<file path="config.mk">
export PLATFORM = asap7
export DESIGN_NAME = spw_rx_credit_fifo
export DESIGN_NICKNAME = d
export VERILOG_FILES = /design/src/rtl/spw_pkg.sv /design/src/rtl/spw_sync_fifo.sv /design/src/rtl/spw_rx_credit_fifo.sv
export SDC_FILE = /design/constraint.sdc
export NUM_CORES = 1
export LEC_CHECK = 0
export BUFFER_PORTS_ARGS = -buffer_cell BUFx2_ASAP7_75t_R
export CAP_MARGIN = 20
export CORE_UTILIZATION = 50
export CORNER = BC
export CTS_CLUSTER_SIZE = 25
export DETAILED_ROUTE_END_ITERATION = 12
export HOLD_SLACK_MARGIN = 8.0
export PLACE_DENSITY = 0.78
export SLEW_MARGIN = 20
export SYNTH_ARGS = -nofsm -noshare
export SYNTH_HDL_FRONTEND = slang
export SYNTH_HIERARCHICAL = 1
export SYNTH_MINIMUM_KEEP_SIZE = 0
export SYNTH_SLANG_ARGS = --single-unit
</file>
<file path="constraint.sdc">
# times in ps, capacitances in fF
create_clock -name pclk -period 425 [get_ports pclk]
set_clock_uncertainty 15 [all_clocks]
set_input_delay 42.5 -clock pclk [delete_from_list [all_inputs] [get_ports pclk]]
set_output_delay 42.5 -clock pclk [all_outputs]
set_load 1 [all_outputs]
</file>
<file path="src/rtl/spw_pkg.sv">
// spw_pkg: shared constants and FCT request FSM encoding for the SpaceWire receive path
package spw_pkg;
  localparam int FCT_CREDIT = 8;
  localparam int MAX_CREDIT = 56;
  localparam int NCHAR_WIDTH = 9;
  localparam logic [0:0] IDLE = 1'b0;
  localparam logic [0:0] REQ = 1'b1;
endpackage

</file>
<file path="src/rtl/spw_sync_fifo.sv">
// spw_sync_fifo: single-clock FIFO with registered read data, wrapping pointers and occupancy count
// Ports: clk/rst_n (async active-low), wr_en/wr_data write side, rd_en/rd_data/rd_valid read side
// (one-cycle read latency), empty/full/count occupancy status.
module spw_sync_fifo #(
  parameter int DEPTH_LOG2 = 6,
  parameter int DATA_WIDTH = spw_pkg::NCHAR_WIDTH
) (
  input  logic                  clk,
  input  logic                  rst_n,
  input  logic                  wr_en,
  input  logic [DATA_WIDTH-1:0] wr_data,
  input  logic                  rd_en,
  output logic [DATA_WIDTH-1:0] rd_data,
  output logic                  rd_valid,
  output logic                  empty,
  output logic                  full,
  output logic [DEPTH_LOG2:0]   count
);
  localparam int CW = DEPTH_LOG2 + 1;
  logic [DATA_WIDTH-1:0] mem [2**DEPTH_LOG2];
  logic [DEPTH_LOG2-1:0] wr_ptr, rd_ptr;
  logic wr_ok, rd_ok;
  // full is sampled before any same-cycle read, so a write into a full FIFO is always refused
  assign wr_ok = wr_en && !full;
  assign rd_ok = rd_en && !empty;
  assign full  = count[DEPTH_LOG2];
  assign empty = count == '0;
  always_ff @(posedge clk)
    if (wr_ok) mem[wr_ptr] <= wr_data;
  always_ff @(posedge clk or negedge rst_n)
    if (!rst_n) begin
      wr_ptr   <= '0;
      rd_ptr   <= '0;
      count    <= '0;
      rd_data  <= '0;
      rd_valid <= 1'b0;
    end else begin
      wr_ptr   <= wr_ptr + DEPTH_LOG2'(wr_ok);
      rd_ptr   <= rd_ptr + DEPTH_LOG2'(rd_ok);
      count    <= count + CW'(wr_ok) - CW'(rd_ok);
      rd_valid <= rd_ok;
      if (rd_ok) rd_data <= mem[rd_ptr];
    end
endmodule

</file>
<file path="src/rtl/spw_rx_credit_fifo.sv">
// spw_rx_credit_fifo: SpaceWire receive buffer with FCT credit tracking and request handshake
// Ports: pclk/resetn (async active-low); link_fct_enable gates FCTs; rx_data_flag/rx_buffer_write
// deliver N-chars; fct_done/send_fct_now form the FCT handshake; credit_error flags a violation;
// rd_en/rd_data/rd_valid is the host read port; fifo_*/credit_count expose occupancy and credit.
module spw_rx_credit_fifo #(
  parameter int DEPTH_LOG2 = 6,
  parameter int DATA_WIDTH = spw_pkg::NCHAR_WIDTH,
  parameter int FCT_CREDIT = spw_pkg::FCT_CREDIT,
  parameter int MAX_CREDIT = spw_pkg::MAX_CREDIT
) (
  input  logic                  pclk,
  input  logic                  resetn,
  input  logic                  link_fct_enable,
  input  logic [DATA_WIDTH-1:0] rx_data_flag,
  input  logic                  rx_buffer_write,
  input  logic                  fct_done,
  output logic                  send_fct_now,
  output logic                  credit_error,
  input  logic                  rd_en,
  output logic [DATA_WIDTH-1:0] rd_data,
  output logic                  rd_valid,
  output logic                  fifo_empty,
  output logic                  fifo_full,
  output logic [DEPTH_LOG2:0]   fifo_count,
  output logic [5:0]            credit_count
);
  localparam int CW = DEPTH_LOG2 + 1;
  logic [0:0] state;
  logic wr_ok, fct_ok;
  logic [CW-1:0] need, free_space;
  assign wr_ok = rx_buffer_write && credit_count != '0 && !fifo_full;
  // a new FCT must fit both the protocol ceiling and the space not already promised to the peer
  assign need       = CW'(credit_count) + CW'(FCT_CREDIT);
  assign free_space = CW'(2**DEPTH_LOG2) - fifo_count;
  assign fct_ok     = link_fct_enable && need <= CW'(MAX_CREDIT) && free_space >= need;
  assign send_fct_now = state == spw_pkg::REQ;
  always_ff @(posedge pclk or negedge resetn)
    if (!resetn) begin
      state        <= spw_pkg::IDLE;
      credit_count <= '0;
      credit_error <= 1'b0;
    end else begin
      credit_error <= rx_buffer_write && !wr_ok;
      if (!link_fct_enable) begin
        state        <= spw_pkg::IDLE;
        credit_count <= '0;
      end else if (state == spw_pkg::REQ && fct_done) begin
        state        <= spw_pkg::IDLE;
        credit_count <= credit_count + 6'(FCT_CREDIT) - 6'(wr_ok);
      end else begin
        state        <= state == spw_pkg::IDLE && fct_ok ? spw_pkg::REQ : state;
        credit_count <= credit_count - 6'(wr_ok);
      end
    end
  spw_sync_fifo #(.DEPTH_LOG2(DEPTH_LOG2), .DATA_WIDTH(DATA_WIDTH)) u_fifo (
    .clk(pclk),
    .rst_n(resetn),
    .wr_en(wr_ok),
    .wr_data(rx_data_flag),
    .rd_en(rd_en),
    .rd_data(rd_data),
    .rd_valid(rd_valid),
    .empty(fifo_empty),
    .full(fifo_full),
    .count(fifo_count)
  );
endmodule

</file>
; Word-level counts from Yosys, hierarchy flattened
; Memory sizes are Yosys's and may differ from the RTL's. A register that Yosys moved wholly into a read port is not among the register bits.
; Index checks and enable logic that the tools add are counted.
[totals]
register_bits = 28
ramBits = 576
in_bits = 15
output_inout_bits = 27
wordCells = 43
memories = 1
[op_classes]
add_sub_neg = 9
magnitude_cmp = 2
n_eq_ne = 1
n_mux = 7
bitwise_logic = 1
reduce_logical = 15
[mem_list]
columns = name, depth, width, rd, rd_ports_with_merged_regs, wr, line_no
row1 = u_fifo.mem, 64, 9, 1, 1, 1, spw_sync_fifo.sv:20  ; logic [DATA_WIDTH-1:0] mem [2**DEPTH_LOG2];
[ops]
columns = op, count
row1 = 6-bit by 1-bit adder with 6-bit output, 2
row2 = 6-bit 2-to-1 mux, 2
row3 = 6-bit by 1-bit subtractor with 6-bit output, 2
row4 = 1-bit logical AND, 9
row5 = "6-bit by 4-bit adder with 7-bit output, second input constant", 1
row6 = 7-bit by 1-bit adder with 7-bit output, 1
row7 = 7-bit >= comparator, 1
row8 = "7-bit by 6-bit <= comparator with 1-bit output, second input constant", 1
row9 = 7-bit zero test, 1
row10 = 7-bit by 1-bit subtractor with 7-bit output, 1
row11 = "7-bit subtractor, first input constant", 1
row12 = "6-bit by 4-bit adder with 6-bit output, second input constant", 1
row13 = 6-bit nonzero test, 1
row14 = 1-bit 2-to-1 mux, 5
row15 = 1-bit zero test, 4
row16 = "3-bit by 1-bit != test with 1-bit output, second input constant", 1
row17 = 1-bit inverter, 1

; Logic depth before layout (Yosys ltp)
; Gate-level depths: netlist of the first run.
[logic_depth]
depth_word = 8
depth_mapped = 11
depth_no_buf = 10

; By module
; Netlist of the first run, hierarchy kept.
[modules_own_cells]
columns = module, n_inst, cells_each, area_each_um2
row1 = spw_sync_fifo, 1, 3290, 414.816
row2 = spw_rx_credit_fifo, 1, 85, 10.716

; Worst setup path after synthesis of the first run
; No wires, ideal clock.
[synth_path]
path_kind = register -> register
startpoint = register credit_count[2]
endpoint = memory u_fifo/mem[59][0] in the netlist's numbering
arrival_time_ps = 300.5
slack_ps = 94.4
path_stages_with_launch = 10
path_buffers = 2
cell_sequence = DFFASRHQNx1 -> AND4x2 -> AOI211x1 -> NAND2x2 -> NOR2x1 -> AND3x1 -> BUFx2 -> NAND3x1 -> BUFx2 -> OA21x2
[synth_between]
elab_chain_cells = 6
[synth_lines]
columns = item, line_no
row1 = from (decl), spw_rx_credit_fifo.sv:25  ; output logic [5:0] credit_count
row2 = from (signal assigned), spw_rx_credit_fifo.sv:49  ; credit_count <= credit_count + 6'(FCT_CREDIT) - 6'(wr_ok);
row3 = from (signal assigned), spw_rx_credit_fifo.sv:52  ; credit_count <= credit_count - 6'(wr_ok);
row4 = 6-bit nonzero test, spw_rx_credit_fifo.sv:31  ; assign wr_ok = rx_buffer_write && credit_count != '0 && !fifo_full;
row5 = 1-bit logical AND (2 in series), spw_rx_credit_fifo.sv:31
row6 = net wr_ok, spw_rx_credit_fifo.sv:29  ; logic wr_ok, fct_ok;
row7 = 1-bit logical AND, spw_sync_fifo.sv:24  ; assign wr_ok = wr_en && !full;
row8 = 1-bit 2-to-1 mux, spw_sync_fifo.sv:29  ; if (wr_ok) mem[wr_ptr] <= wr_data;
row9 = 1-bit 2-to-1 mux (not written as such), spw_sync_fifo.sv:29
row10 = to (decl), spw_sync_fifo.sv:20
; The timed path passes the listed nets, and every way through them passes these cells.

; Final worst setup path of the first run
[layout_path]
startpoint = register credit_count[3]
endpoint = memory u_fifo/mem[19][7] in the netlist's numbering
; The elaborated chain is that of the path after synthesis.

==> summary.md, run 1 <==
| Metric | Value |
|---|---|
| Setup tns final | `0 ps` |
| Hold path start | `rx_data_flag[5]` |
| Total Routed Length | `8700 um` |
| First-pass detailed-route iteration total | `4` |
| Total power | `7090 uW` |
| # resized after CTS | `0` |
| Worst path slowest cell | `DFFASRHQNx1` |
| Int Power | `4650 uW` |
| Final setup margin | `47.8 ps` |
| Worst reg-to-reg setup slack | `48 ps` |
| Clock transition at path regs | `19 ps` |
| CTS root buffer | `BUFx8` |
| Startpoint Class | `flop` |
| Endpoints failing setup | `0` |
| CTS tree | `built` |
| Largest cells by area after synthesis | `DFFHQNx1 (39%), AO21x1 (13%), NOR2x1 (11%)` |
| Cts bufs inserted | `31` |
| FMAX | `2.65 GHz` |
| Minimum clock period | `377 ps` |
| VDD IR max | `0.00860 V` |
| Worst skew pair latency | `81 ps` |
| H-tree depth | `1` |
| Leak | `0.274 uW` |
| Post-DR vias/cell | `7.82` |
| Starting density of the core | `50.6%` |
| Antenna Cells | `0` |
| Avg WL per Cell | `2.44 um` |
| Die area | `972 sq um` |
| WP data required | `475 ps` |
| Final Cycle Share | `88.8%` |
| Slowest cell delay on critical path | `63 ps` |
| Crit Path Class | `reg -> reg` |
| Placed inst area | `421 sq um` |
| DRT iter0 DRCs | `841` |
| Adder-Cell Fraction of Synth Area | `0.0480%` |
| Largest family of logic cells by synthesized area | `compound AO/OA/AOI/OAI gates` |
| DR vias | `27900` |
| Worst setup startpoint | `credit_count[3]` |
| CP dominant cell by count | `NOR2x1` |
| Num ports | `42` |
| Mapped cell area | `426 sq um` |
| Clock share of power | `22.3%` |
| Crit-path max FO | `18` |
| Sequential element share of the synthesized area | `42.8%` |
| Switching Share | `34.4%` |
| Yosys top cell area share | `39.5%` |
| Reg2Reg Depth | `8` |
| IO buf count | `41` |
| Final Wtd Congestion | `0.577` |
| RSZ-0062 raised after global routing | `false` |
| Synth Area per Inst | `0.126 sq um` |
| Global-route wire length before repair | `13000 um` |
| Max_slew headroom | `22.9%` |
| Wl on M2 | `3420 um` |
| Synth Flop Type | `DFFHQNx1` |
| Simple-gate share of the synthesized area | `20.9%` |
| Sequential share of power | `35.6%` |
| Fin area | `436 sq um` |
| Highest routed layer | `M6` |
| Worst slew pin tran | `247 ps` |
| Row count | `107` |
| Clk buf depth | `3` |
| Synth area leader | `DFFHQNx1` |
| XOR/XNOR share of the synthesized area | `0.905%` |
| GRT Overall Usage | `10.4%` |
| Post-place setup slack | `62.6 ps` |
| Worst path cell trace | `AND4x2 > AOI211x1 > NAND2x2 > NOR2x1 > AND3x1 > AND2x2 > NOR2x1 > AO21x1` |
| M4 WL | `970 um` |
| Hold violation total from the final report | `0` |
| Area Overhead vs Synth | `2.40%` |
| Crit path DAT | `427 ps` |
| Yosys Warn Count | `33` |
| Top post-synthesis cells by count | `AO21x1 (629), DFFHQNx1 (576), NOR2x1 (552)` |
| Non-Filler Instances | `3564` |
| Endpoint type of the worst setup path | `flop` |
| Die Span Y | `31.2 um` |
| Synth cell types | `38` |
| Hold WC Path Type | `in -> reg` |
| Die X | `31.2 um` |
| Post-DP HPWL | `5300 um` |
| GRT overflow | `0` |
| Post-synthesis cell count | `3375` |
| Clock sinks | `613` |
| Worst flop-to-flop path startpoint | `credit_count[3]` |
| Pin count of the biggest net entering global routing | `119` |
| Net Sw Power | `2440 uW` |
| ANT nets after route | `0` |
| Asr flop ratio synth | `6.04%` |
| Core box area | `841 sq um` |
| Nets | `3290` |
| Pins Over Slew Limit | `0` |
| Compound-Gate Fraction of Synth Area | `26.8%` |
| M3 routed WL | `4150 um` |
| Layout cell share with drive strength beyond 1 | `19.9%` |
| Yosys reg bits | `613` |
| Vias in the first global route | `23600` |
| Outcome | `finished, final reports clean` |
| Combinational Power Share | `42.1%` |
| Cell count after placement | `3488` |
| Worst hold stages | `3` |
| Post-route DRC violation count | `0` |
| Most common cell in the netlist | `AO21x1` |
| Max Cap Violations | `0` |
| PwrDens | `16300 mW/mm^2` |
[cell usage in the layout, fill, tap and decap left out, drive strengths merged, types with 11 or more instances in the layout]
master	instances
OA211	155
NAND2	282
OR4	16
AND2	47
XNOR2	20
OR3	11
OA221	27
BUF	163
DFFHQN	576
AO21	629
TIEHI	37
AND3	68
DFFASRHQN	37
INV	341
NOR2	552
AO221	74
OA21	212
[worst max-delay path, delay by kind of cell (launching register included)]
kind	cells	cell delay [ps]
AO/OA/AOI/OAI	2	54
flip-flops	1	63
AND/OR/NAND/NOR	6	217
[final cells by class]
cell class | count | area (sq um)
Clock buffer | 49 | 12.5
Clock inverter | 6 | 0.408
Fill cell | 4121 | 405
Inverter | 335 | 14.7
Multi-Input combinational cell | 2142 | 207
Sequential cell | 613 | 182
Tap cell | 268 | 7.81
Tie cell | 37 | 1.62
Timing Repair Buffer | 114 | 9.71
[routing by layer]
layer,vias up,global-route usage (%)
M1,10900,-
M2,15200,26.4
M3,1575,20.9
M4,127,1.91
M5,2,1.39
M6,0,0
M7,-,0
[stage by stage]
step / hold slack, ps / utilization (%)
after global routing: 10.6 / 51.8
after global placement: 29.5 / 50.1
after detailed placement: 29.7 / 50.1
after CTS: 9.23 / 51.8
final: 13.1 / 51.8
after floorplan: 10.6 / -
[flip-flops by register name, indices dropped and copies added, names as in the netlist]
name	flops
u_fifo/mem	576
u_fifo/wr_ptr	6
u_fifo/rd_valid	1
send_fct_now	1
u_fifo/count	7
u_fifo/rd_data	9
u_fifo/rd_ptr	6
credit_error	1
credit_count	6
[power groups by stage]
stage	clock [uW]	sequential (uW)	combinational (uW)
final	1580	2520	2990
after global routing	1640	2530	3090
after CTS	1580	2520	2940
after detailed placement	0	2600	2930
after global placement	0	2600	2920
after floorplan	0	2560	2620
[kinds of logic after synthesis]
| kind of cell | after synthesis |
|---|---|
| AO/OA/AOI/OAI | 1114 |
| XOR/XNOR | 24 |
| adder cells (fa/ha/maj) | 1 |
| buffers and inverters | 618 |
| flip-flops | 613 |
| other | 2 |
| AND/OR/NAND/NOR | 1003 |
[final timing paths]
kind / end
max in group asynchronous: u_fifo/wr_ptr[3]
hold reg to reg: u_fifo/mem[2][3]
hold / removal: u_fifo/mem[61][5]
min in group asynchronous: u_fifo/rd_valid
setup / recovery: u_fifo/mem[19][7]
setup reg to reg: u_fifo/mem[19][7]
[what timing repair did]
item | in CTS | in global routing
endpoints found under the hold margin | 70 | 2
hold buffers | 20 | 1
setup buffers | 0 | 0
Note: power is estimated with default switching activity, not from simulation.
==> inputs of run 2 (changes only) <==
==> constraint.sdc (replaced) <==
# times in ps, capacitances in fF
create_clock -name pclk -period 490 [get_ports pclk]
set_clock_uncertainty 15 [all_clocks]
set_input_delay 49 -clock pclk [delete_from_list [all_inputs] [get_ports pclk]]
set_output_delay 49 -clock pclk [all_outputs]
set_load 1 [all_outputs]
==> run 2 against run 1 <==
Effect of this change:
- clock power down 14%
- sequential power down 12%
- sequential cell count unchanged
- cell area down 0.35%
- total power down 13%
==> summary.md, run 2 (same netlist as run 1, synthesis figures left out) <==
| Metric | Value |
|---|---|
| Outcome | `finished, final reports clean (unchanged)` |
| IO buf count | `41 (unchanged)` |
| Hold violation total from the final report | `0 (unchanged)` |
| Final Wtd Congestion | `0.576 (was 0.577)` |
| Most frequent cells in the layout | `AO21x1 (629), DFFHQNx1 (576), NOR2x1 (552) (unchanged)` |
| DRT iter0 DRCs | `794 (was 841)` |
| Area Overhead vs Synth | `2.04% (was 2.40%)` |
| Die area | `972 sq um (unchanged)` |
| Clk buf depth | `3 (unchanged)` |
| Pins Over Slew Limit | `0 (unchanged)` |
| Core box area | `841 sq um (unchanged)` |
| RSZ-0062 raised after global routing | `false (unchanged)` |
| Endpoint type of the worst setup path | `flop (unchanged)` |
| M4 WL | `909 um (was 970 um)` |
| Combinational Power Share | `41.9% (was 42.1%)` |
| Pin count of the biggest net entering global routing | `87 (was 119)` |
| Most common cell after layout, fill and taps aside | `AO21x1 (unchanged)` |
| Max reg flops | `576 (unchanged)` |
| Post-place setup slack | `106 ps (was 62.6 ps)` |
| Crit Path Class | `reg -> reg (unchanged)` |
| ANT nets after route | `0 (unchanged)` |
| Final Cycle Share | `80.6% (was 88.8%)` |
| Endpoints failing setup | `0 (unchanged)` |
| Crit path DAT | `448 ps (was 427 ps)` |
| Starting density of the core | `50.6% (unchanged)` |
| GRT overflow | `0 (unchanged)` |
| M3 routed WL | `4130 um (was 4150 um)` |
| Sequential share of power | `36.0% (was 35.6%)` |
| Worst reg-to-reg setup slack | `95 ps (was 48 ps)` |
| Max_slew headroom | `25.9% (was 22.9%)` |
| Layout cell share with drive strength beyond 1 | `19.4% (was 19.9%)` |
| Int Power | `4030 uW (was 4650 uW)` |
| Clock share of power | `22.2% (was 22.3%)` |
| Post-route DRC violation count | `0 (unchanged)` |
| Max Cap Violations | `0 (unchanged)` |
| CTS tree | `built (unchanged)` |
| Antenna Cells | `0 (unchanged)` |
| WP data required | `543 ps (was 475 ps)` |
| Die Span Y | `31.2 um (unchanged)` |
| Net Sw Power | `2120 uW (was 2440 uW)` |
| Worst slew pin tran | `237 ps (was 247 ps)` |
| Hold WC Path Type | `in -> reg (unchanged)` |
| Total Routed Length | `8660 um (was 8700 um)` |
| Largest reg by FF count | `u_fifo/mem (unchanged)` |
| Clock sinks | `613 (unchanged)` |
| Startpoint Class | `flop (unchanged)` |
| Clock transition at path regs | `16 ps (was 19 ps)` |
| Leak | `0.272 uW (was 0.274 uW)` |
| Crit-path max FO | `18 (unchanged)` |
| # resized after CTS | `0 (unchanged)` |
| H-tree depth | `1 (unchanged)` |
| Post-DR vias/cell | `7.87 (was 7.82)` |
| GRT Overall Usage | `10.4% (about the same)` |
| Cts bufs inserted | `30 (was 31)` |
| Biggest regs | `u_fifo/mem: 576 flops, u_fifo/rd_data: 9 flops, u_fifo/count: 7 flops (unchanged)` |
| Num ports | `42 (unchanged)` |
| Final setup margin | `95.3 ps (was 47.8 ps)` |
| Avg WL per Cell | `2.45 um (was 2.44 um)` |
| Cts hold-fix bufs | `18 (was 20)` |
| DR vias | `27800 (was 27900)` |
| Nets | `3265 (was 3290)` |
| First-pass detailed-route iteration total | `4 (unchanged)` |
| Post-DP HPWL | `5200 um (was 5300 um)` |
| Row count | `107 (unchanged)` |
| Worst skew pair latency | `79 ps (was 81 ps)` |
| Setup tns final | `0 ps (unchanged)` |
| CTS root buffer | `BUFx8 (unchanged)` |
| FMAX | `2.53 GHz (was 2.65 GHz)` |
| Minimum clock period | `395 ps (was 377 ps)` |
| Wl on M2 | `3500 um (was 3420 um)` |
| Die X | `31.2 um (unchanged)` |
| PwrDens | `14200 mW/mm^2 (was 16300 mW/mm^2)` |
| Switching Share | `34.5% (was 34.4%)` |
| VDD IR max | `0.00803 V (was 0.00860 V)` |
| Post-CTS setup buffers | `0 (unchanged)` |
| Vias in the first global route | `23700 (was 23600)` |
| Global-route wire length before repair | `13000 um (about the same)` |
run 2: path summary, 6_finish.rpt:
kind,end,cells past startpoint,start
min in group asynchronous,credit_count[3],5,resetn
max,u_fifo/mem[59][8],7,credit_count[3]
max in group asynchronous,u_fifo/rd_data[8],5,resetn
max reg2reg,u_fifo/mem[59][8],7,credit_count[3]
min,u_fifo/count[0],6,rd_en
min reg2reg,u_fifo/mem[50][4],2,u_fifo/mem[50][4]
run 2: layer usage:
metal | vias up | share of wire, % | track usage (%)
M3 | 1555 | 48 | 20.8
M6 | 0 | 0.046 | 0
M2 | 15300 | 40 | 26.9
M5 | 4 | 1.3 | 1.18
M7 | - | 0 | 0
M1 | 10900 | - | -
M4 | 93 | 10 | 1.62
run 2: cell type report:
type | count | area, sq um
well taps | 268 | 7.81
flip-flops and latches | 613 | 182
clock inverters | 6 | 0.481
multi-input cells | 2142 | 207
tie cells | 37 | 1.62
inverters | 335 | 14.7
clock buffers | 48 | 12.3
fillers | 4085 | 407
repair buffers | 90 | 8.30
run 2: power by group through the flow:
stage / Sequential (uW) / Clock, uW / Combinational (uW)
after floorplan: 2220 / 0 / 2270
after global placement: 2280 / 0 / 2520
after detailed placement: 2280 / 0 / 2530
after CTS: 2210 / 1370 / 2540
after global routing: 2220 / 1420 / 2660
final: 2210 / 1360 / 2570
run 2: critical path, cell delays in order, from the launching register on:
cell	delay [ps]
DFFASRHQNx1	63
AND4x2	39
AOI211x1	39
NAND2x2	34
NOR2x1	28
AND3x1	48
NAND3x1	76
OA21x2	30
run 2: per-stage QoR:
stage               util (%)  cells  power [uW]  hold slack, ps  instance area, sq um
global placement        50.0   3467        4800            29.5                   420
detailed placement      50.0   3467        4810            29.5                   420
global route            51.6   3539        6300            13.8                   434
floorplan                  -   3410        4490            17.1                   427
CTS                     51.6   3539        6120            11.5                   434
finish                  51.6   3539        6150            18.5                   434
==> inputs of run 3 (changes only) <==
--- a/config.mk
+++ b/config.mk
@@ -5,6 +5,7 @@
 export SDC_FILE = /design/constraint.sdc
 export NUM_CORES = 1
 export LEC_CHECK = 0
+export ABC_AREA = 1
 export BUFFER_PORTS_ARGS = -buffer_cell BUFx2_ASAP7_75t_R
 export CAP_MARGIN = 20
 export CORE_UTILIZATION = 50
==> constraint.sdc (replaced) <==
# times in ps, capacitances in fF
create_clock -name pclk -period 385 [get_ports pclk]
set_clock_uncertainty 15 [all_clocks]
set_input_delay 38.5 -clock pclk [delete_from_list [all_inputs] [get_ports pclk]]
set_output_delay 38.5 -clock pclk [all_outputs]
set_load 1 [all_outputs]
==> run 3 against run 2 <==
Effect of this change:
- clock power up 30%
- worst setup slack worse by 59 ps
- area after synthesis up 7.1%
- global-route usage up 0.65 points
- sequential power up 67%
- sequential share of layout area down 3.3 points
- final cell count up 12%
- core utilization up 0.56 points
- non-clock buffer count up 65
- wire length up 12%
- via count up 9.0%
- first-iteration DRC count down 21%
- critical path type unchanged
- highest routed layer is now M5
==> summary.md, run 3 <==
| Metric | Value |
|---|---|
| # resized after CTS | `0 (unchanged)` |
| Num ports | `42 (unchanged)` |
| FMAX | `2.87 GHz (was 2.53 GHz)` |
| Synth Flop Type | `DFFHQNx1 (unchanged)` |
| Asr flop ratio synth | `6.04% (unchanged)` |
| Max_slew headroom | `34.8% (was 25.9%)` |
| Largest reg by FF count | `u_fifo/mem (unchanged)` |
| WP data required | `437 ps (was 543 ps)` |
| Vias in the first global route | `26200 (was 23700)` |
| Leak | `0.286 uW (was 0.272 uW)` |
| Die X | `32.2 um (was 31.2 um)` |
| Crit-path max FO | `18 (unchanged)` |
| Post-DP HPWL | `5880 um (was 5200 um)` |
| GRT Overall Usage | `11.0% (was 10.4%)` |
| Most common cell after layout, fill and taps aside | `NOR2x1 (was AO21x1)` |
| Cell family with most CP delay | `simple AND/OR/NAND/NOR gates (unchanged)` |
| Post-CTS setup buffers | `0 (unchanged)` |
| VDD IR max | `0.0124 V (was 0.00803 V)` |
| Minimum clock period | `348 ps (was 395 ps)` |
| Crit path DAT | `401 ps (was 448 ps)` |
| Post-route DRC violation count | `0 (unchanged)` |
| Most frequent cells in the layout | `NOR2x1 (620), DFFHQNx1 (576), AO21x1 (562) (was AO21x1 (629), DFFHQNx1 (576), NOR2x1 (552))` |
| Final Wtd Congestion | `0.571 (was 0.576)` |
| Hold violation total from the final report | `0 (unchanged)` |
| Die area | `0.00104 sq mm (was 972 sq um)` |
| Fin area | `471 sq um (was 434 sq um)` |
| Endpoints failing setup | `0 (unchanged)` |
| Largest family of logic cells by synthesized area | `compound AO/OA/AOI/OAI gates (unchanged)` |
| RSZ-0062 raised after global routing | `false (unchanged)` |
| Worst path cell trace | `INVx1 > NOR2x1 > INVx1 > AOI21x1 > AND3x1 > AND3x1 > NAND2x1 > NOR2x1 > AO21x1 (was AND4x2 > AOI211x1 > NAND2x2 > NOR2x1 > AND3x1 > NAND3x1 > OA21x2)` |
| Largest cells by area after synthesis | `DFFHQNx1 (37%), NOR2x1 (12%), AO21x1 (11%) (was DFFHQNx1 (39%), AO21x1 (13%), NOR2x1 (11%))` |
| XOR/XNOR share of the synthesized area | `0.775% (was 0.905%)` |
| Biggest regs | `u_fifo/mem: 576 flops, u_fifo/rd_data: 9 flops, u_fifo/count: 7 flops (unchanged)` |
| Antenna Cells | `0 (unchanged)` |
| PwrDens | `23200 mW/mm^2 (was 14200 mW/mm^2)` |
| Post-synthesis cell count | `3715 (was 3375)` |
| Compound-Gate Fraction of Synth Area | `29.3% (was 26.8%)` |
| Avg WL per Cell | `2.44 um (was 2.45 um)` |
| Wl on M2 | `3680 um (was 3500 um)` |
| Cts bufs inserted | `31 (was 30)` |
| First-pass detailed-route iteration total | `4 (unchanged)` |
| Crit Path Class | `reg -> reg (unchanged)` |
| Area Overhead vs Synth | `3.47% (was 2.04%)` |
| IO buf count | `41 (unchanged)` |
| Core box area | `903 sq um (was 841 sq um)` |
| Die Span Y | `32.2 um (was 31.2 um)` |
| Clk buf depth | `3 (unchanged)` |
| Synth area leader | `DFFHQNx1 (unchanged)` |
| Yosys top cell area share | `36.9% (was 39.5%)` |
| Hold_ws | `9.36 ps (was 18.5 ps)` |
| Simple-gate share of the synthesized area | `21.0% (was 20.9%)` |
| Mapped cell area | `456 sq um (was 426 sq um)` |
| Pin count of the biggest net entering global routing | `129 (was 87)` |
| Yosys reg bits | `613 (unchanged)` |
| Row count | `111 (was 107)` |
| DR vias | `30400 (was 27800)` |
| Worst skew pair latency | `86 ps (was 79 ps)` |
| Synth Area per Inst | `0.123 sq um (was 0.126 sq um)` |
| Number of fill cells in the layout | `4580 (was 4085)` |
| Synth cell types | `36 (was 38)` |
| Max reg flops | `576 (unchanged)` |
| Outcome | `finished, final reports clean (unchanged)` |
| H-tree depth | `1 (unchanged)` |
| Startpoint Class | `flop (unchanged)` |
| Slowest cell delay on critical path | `67 ps (was 76 ps)` |
| Clock transition at path regs | `15 ps (was 16 ps)` |
| DRT iter0 DRCs | `627 (was 794)` |
| Total Routed Length | `9690 um (was 8660 um)` |
| Total power | `10900 uW (was 6150 uW)` |
| M3 routed WL | `4760 um (was 4130 um)` |
| Nets | `3687 (was 3265)` |
| Final Cycle Share | `90.5% (was 80.6%)` |
| CTS root buffer | `BUFx8 (unchanged)` |
| GRT overflow | `0 (unchanged)` |
| ANT nets after route | `0 (unchanged)` |
| Post-DR vias/cell | `7.64 (was 7.87)` |
| Hold WC Path Type | `in -> reg (unchanged)` |
| CP Buf/Inv Count | `2 (was 0)` |
| Max Cap Violations | `0 (unchanged)` |
| Yosys Warn Count | `33 (unchanged)` |
| Worst slew pin tran | `208 ps (was 237 ps)` |
| Adder-Cell Fraction of Synth Area | `0.0448% (was 0.0480%)` |
| Setup tns final | `0 ps (unchanged)` |
| CTS tree | `built (unchanged)` |
| Sequential element share of the synthesized area | `39.9% (was 42.8%)` |
| Endpoint type of the worst setup path | `flop (unchanged)` |
| Most common cell in the netlist | `NOR2x1 (was AO21x1)` |
| M4 WL | `1130 um (was 909 um)` |
| Pins Over Slew Limit | `0 (unchanged)` |
| Starting density of the core | `50.4% (was 50.6%)` |
| Top post-synthesis cells by count | `NOR2x1 (620), DFFHQNx1 (576), AO21x1 (562) (was AO21x1 (629), DFFHQNx1 (576), NOR2x1 (552))` |
| Global-route wire length before repair | `14600 um (was 13000 um)` |
| Layout cell share with drive strength beyond 1 | `15.9% (was 19.4%)` |
| Clock sinks | `613 (unchanged)` |
| Placed inst area | `455 sq um (was 420 sq um)` |
| Worst path slowest cell | `NAND2x1 (was NAND3x1)` |
==> run 3: cell types whose count changed after synthesis, sizes merged, moves of 16 or more <==
cell,delta
AOI21,+246
INV,+114
XNOR2,-16
NOR2,+70
OA221,-27
AO21,-67
AND2,-33
AND3,-42
BUF,-16
OA21,+56
AO221,-74
OAI21,+219
OA211,-155
NAND2,+99
==> run 3: power by group <==
part	switching, uW	internal [uW]	leakage [uW]	total, uW
Sequential	324	3350	0.0900	3680
Combinational	3240	2250	0.183	5490
Clock	854	918	0.0126	1770
==> run 3: cells by family after synthesis <==
logic type,Yosys count
buf+inv,716
fa+ha+maj,1
other cells,2
simple gates,1049
xor+xnor,22
compound gates,1312
flops,613
==> run 3: layer usage <==
metal | track usage [%] | part of all wire, % | vias to the layer above
M7 | 0 | 0 | -
M6 | 0 | 0 | 0
M3 | 23.0 | 49 | 1789
M2 | 27.7 | 38 | 16800
M4 | 1.74 | 12 | 105
M5 | 0.953 | 1.3 | 0
M1 | - | - | 11700
==> run 3: worst register-to-register path, stage delays in order, from the launching register on <==
cell and delay, ps:
DFFASRHQNx1 55, INVx1 22, NOR2x1 15, INVx1 13
AOI21x1 13, AND3x1 29, AND3x1 60, NAND2x1 75
NOR2x1 23, AO21x1 14
==> run 3: final cells by class <==
class	instances	area [sq um]	area share, %
Inverter	449	20.0	4.23
Clock inverter	5	0.452	0.0959
Tie cell	37	1.62	0.343
Clock buffer	52	12.6	2.67
Timing Repair Buffer	155	14.1	2.99
Tap cell	278	8.11	1.72
Multi-Input combinational cell	2384	233	49.3
Sequential cell	613	182	38.6
==> run 3: path summary, 6_finish.rpt <==
path | startpoint | endpoint | slack, ps | cells past startpoint
max | u_fifo/count[6] | u_fifo/mem[10][0] | 37 | 9
min | rx_data_flag[2] | u_fifo/mem[7][2] | 9 | 4
max reg2reg | u_fifo/count[6] | u_fifo/mem[10][0] | 37 | 9
min reg2reg | u_fifo/mem[30][2] | u_fifo/mem[30][2] | 30 | 2
max in group asynchronous | resetn | u_fifo/rd_data[8] | 289 | 6
min in group asynchronous | resetn | credit_count[5] | 14 | 6
==> run 3: metrics by stage <==
stage	util (%)	std cells	setup slack, ps
after global routing	52.2	3973	28.3
final	52.2	3973	36.8
after floorplan	-	3750	75.0
after CTS	52.2	3971	42.9
after global placement	50.4	3871	50.0
after detailed placement	50.4	3871	46.6
==> run 3: repair_timing <==
item,in CTS,in global routing
endpoints found under the setup margin,0,0
endpoints found under the hold margin,217,5
hold buffers,43,2
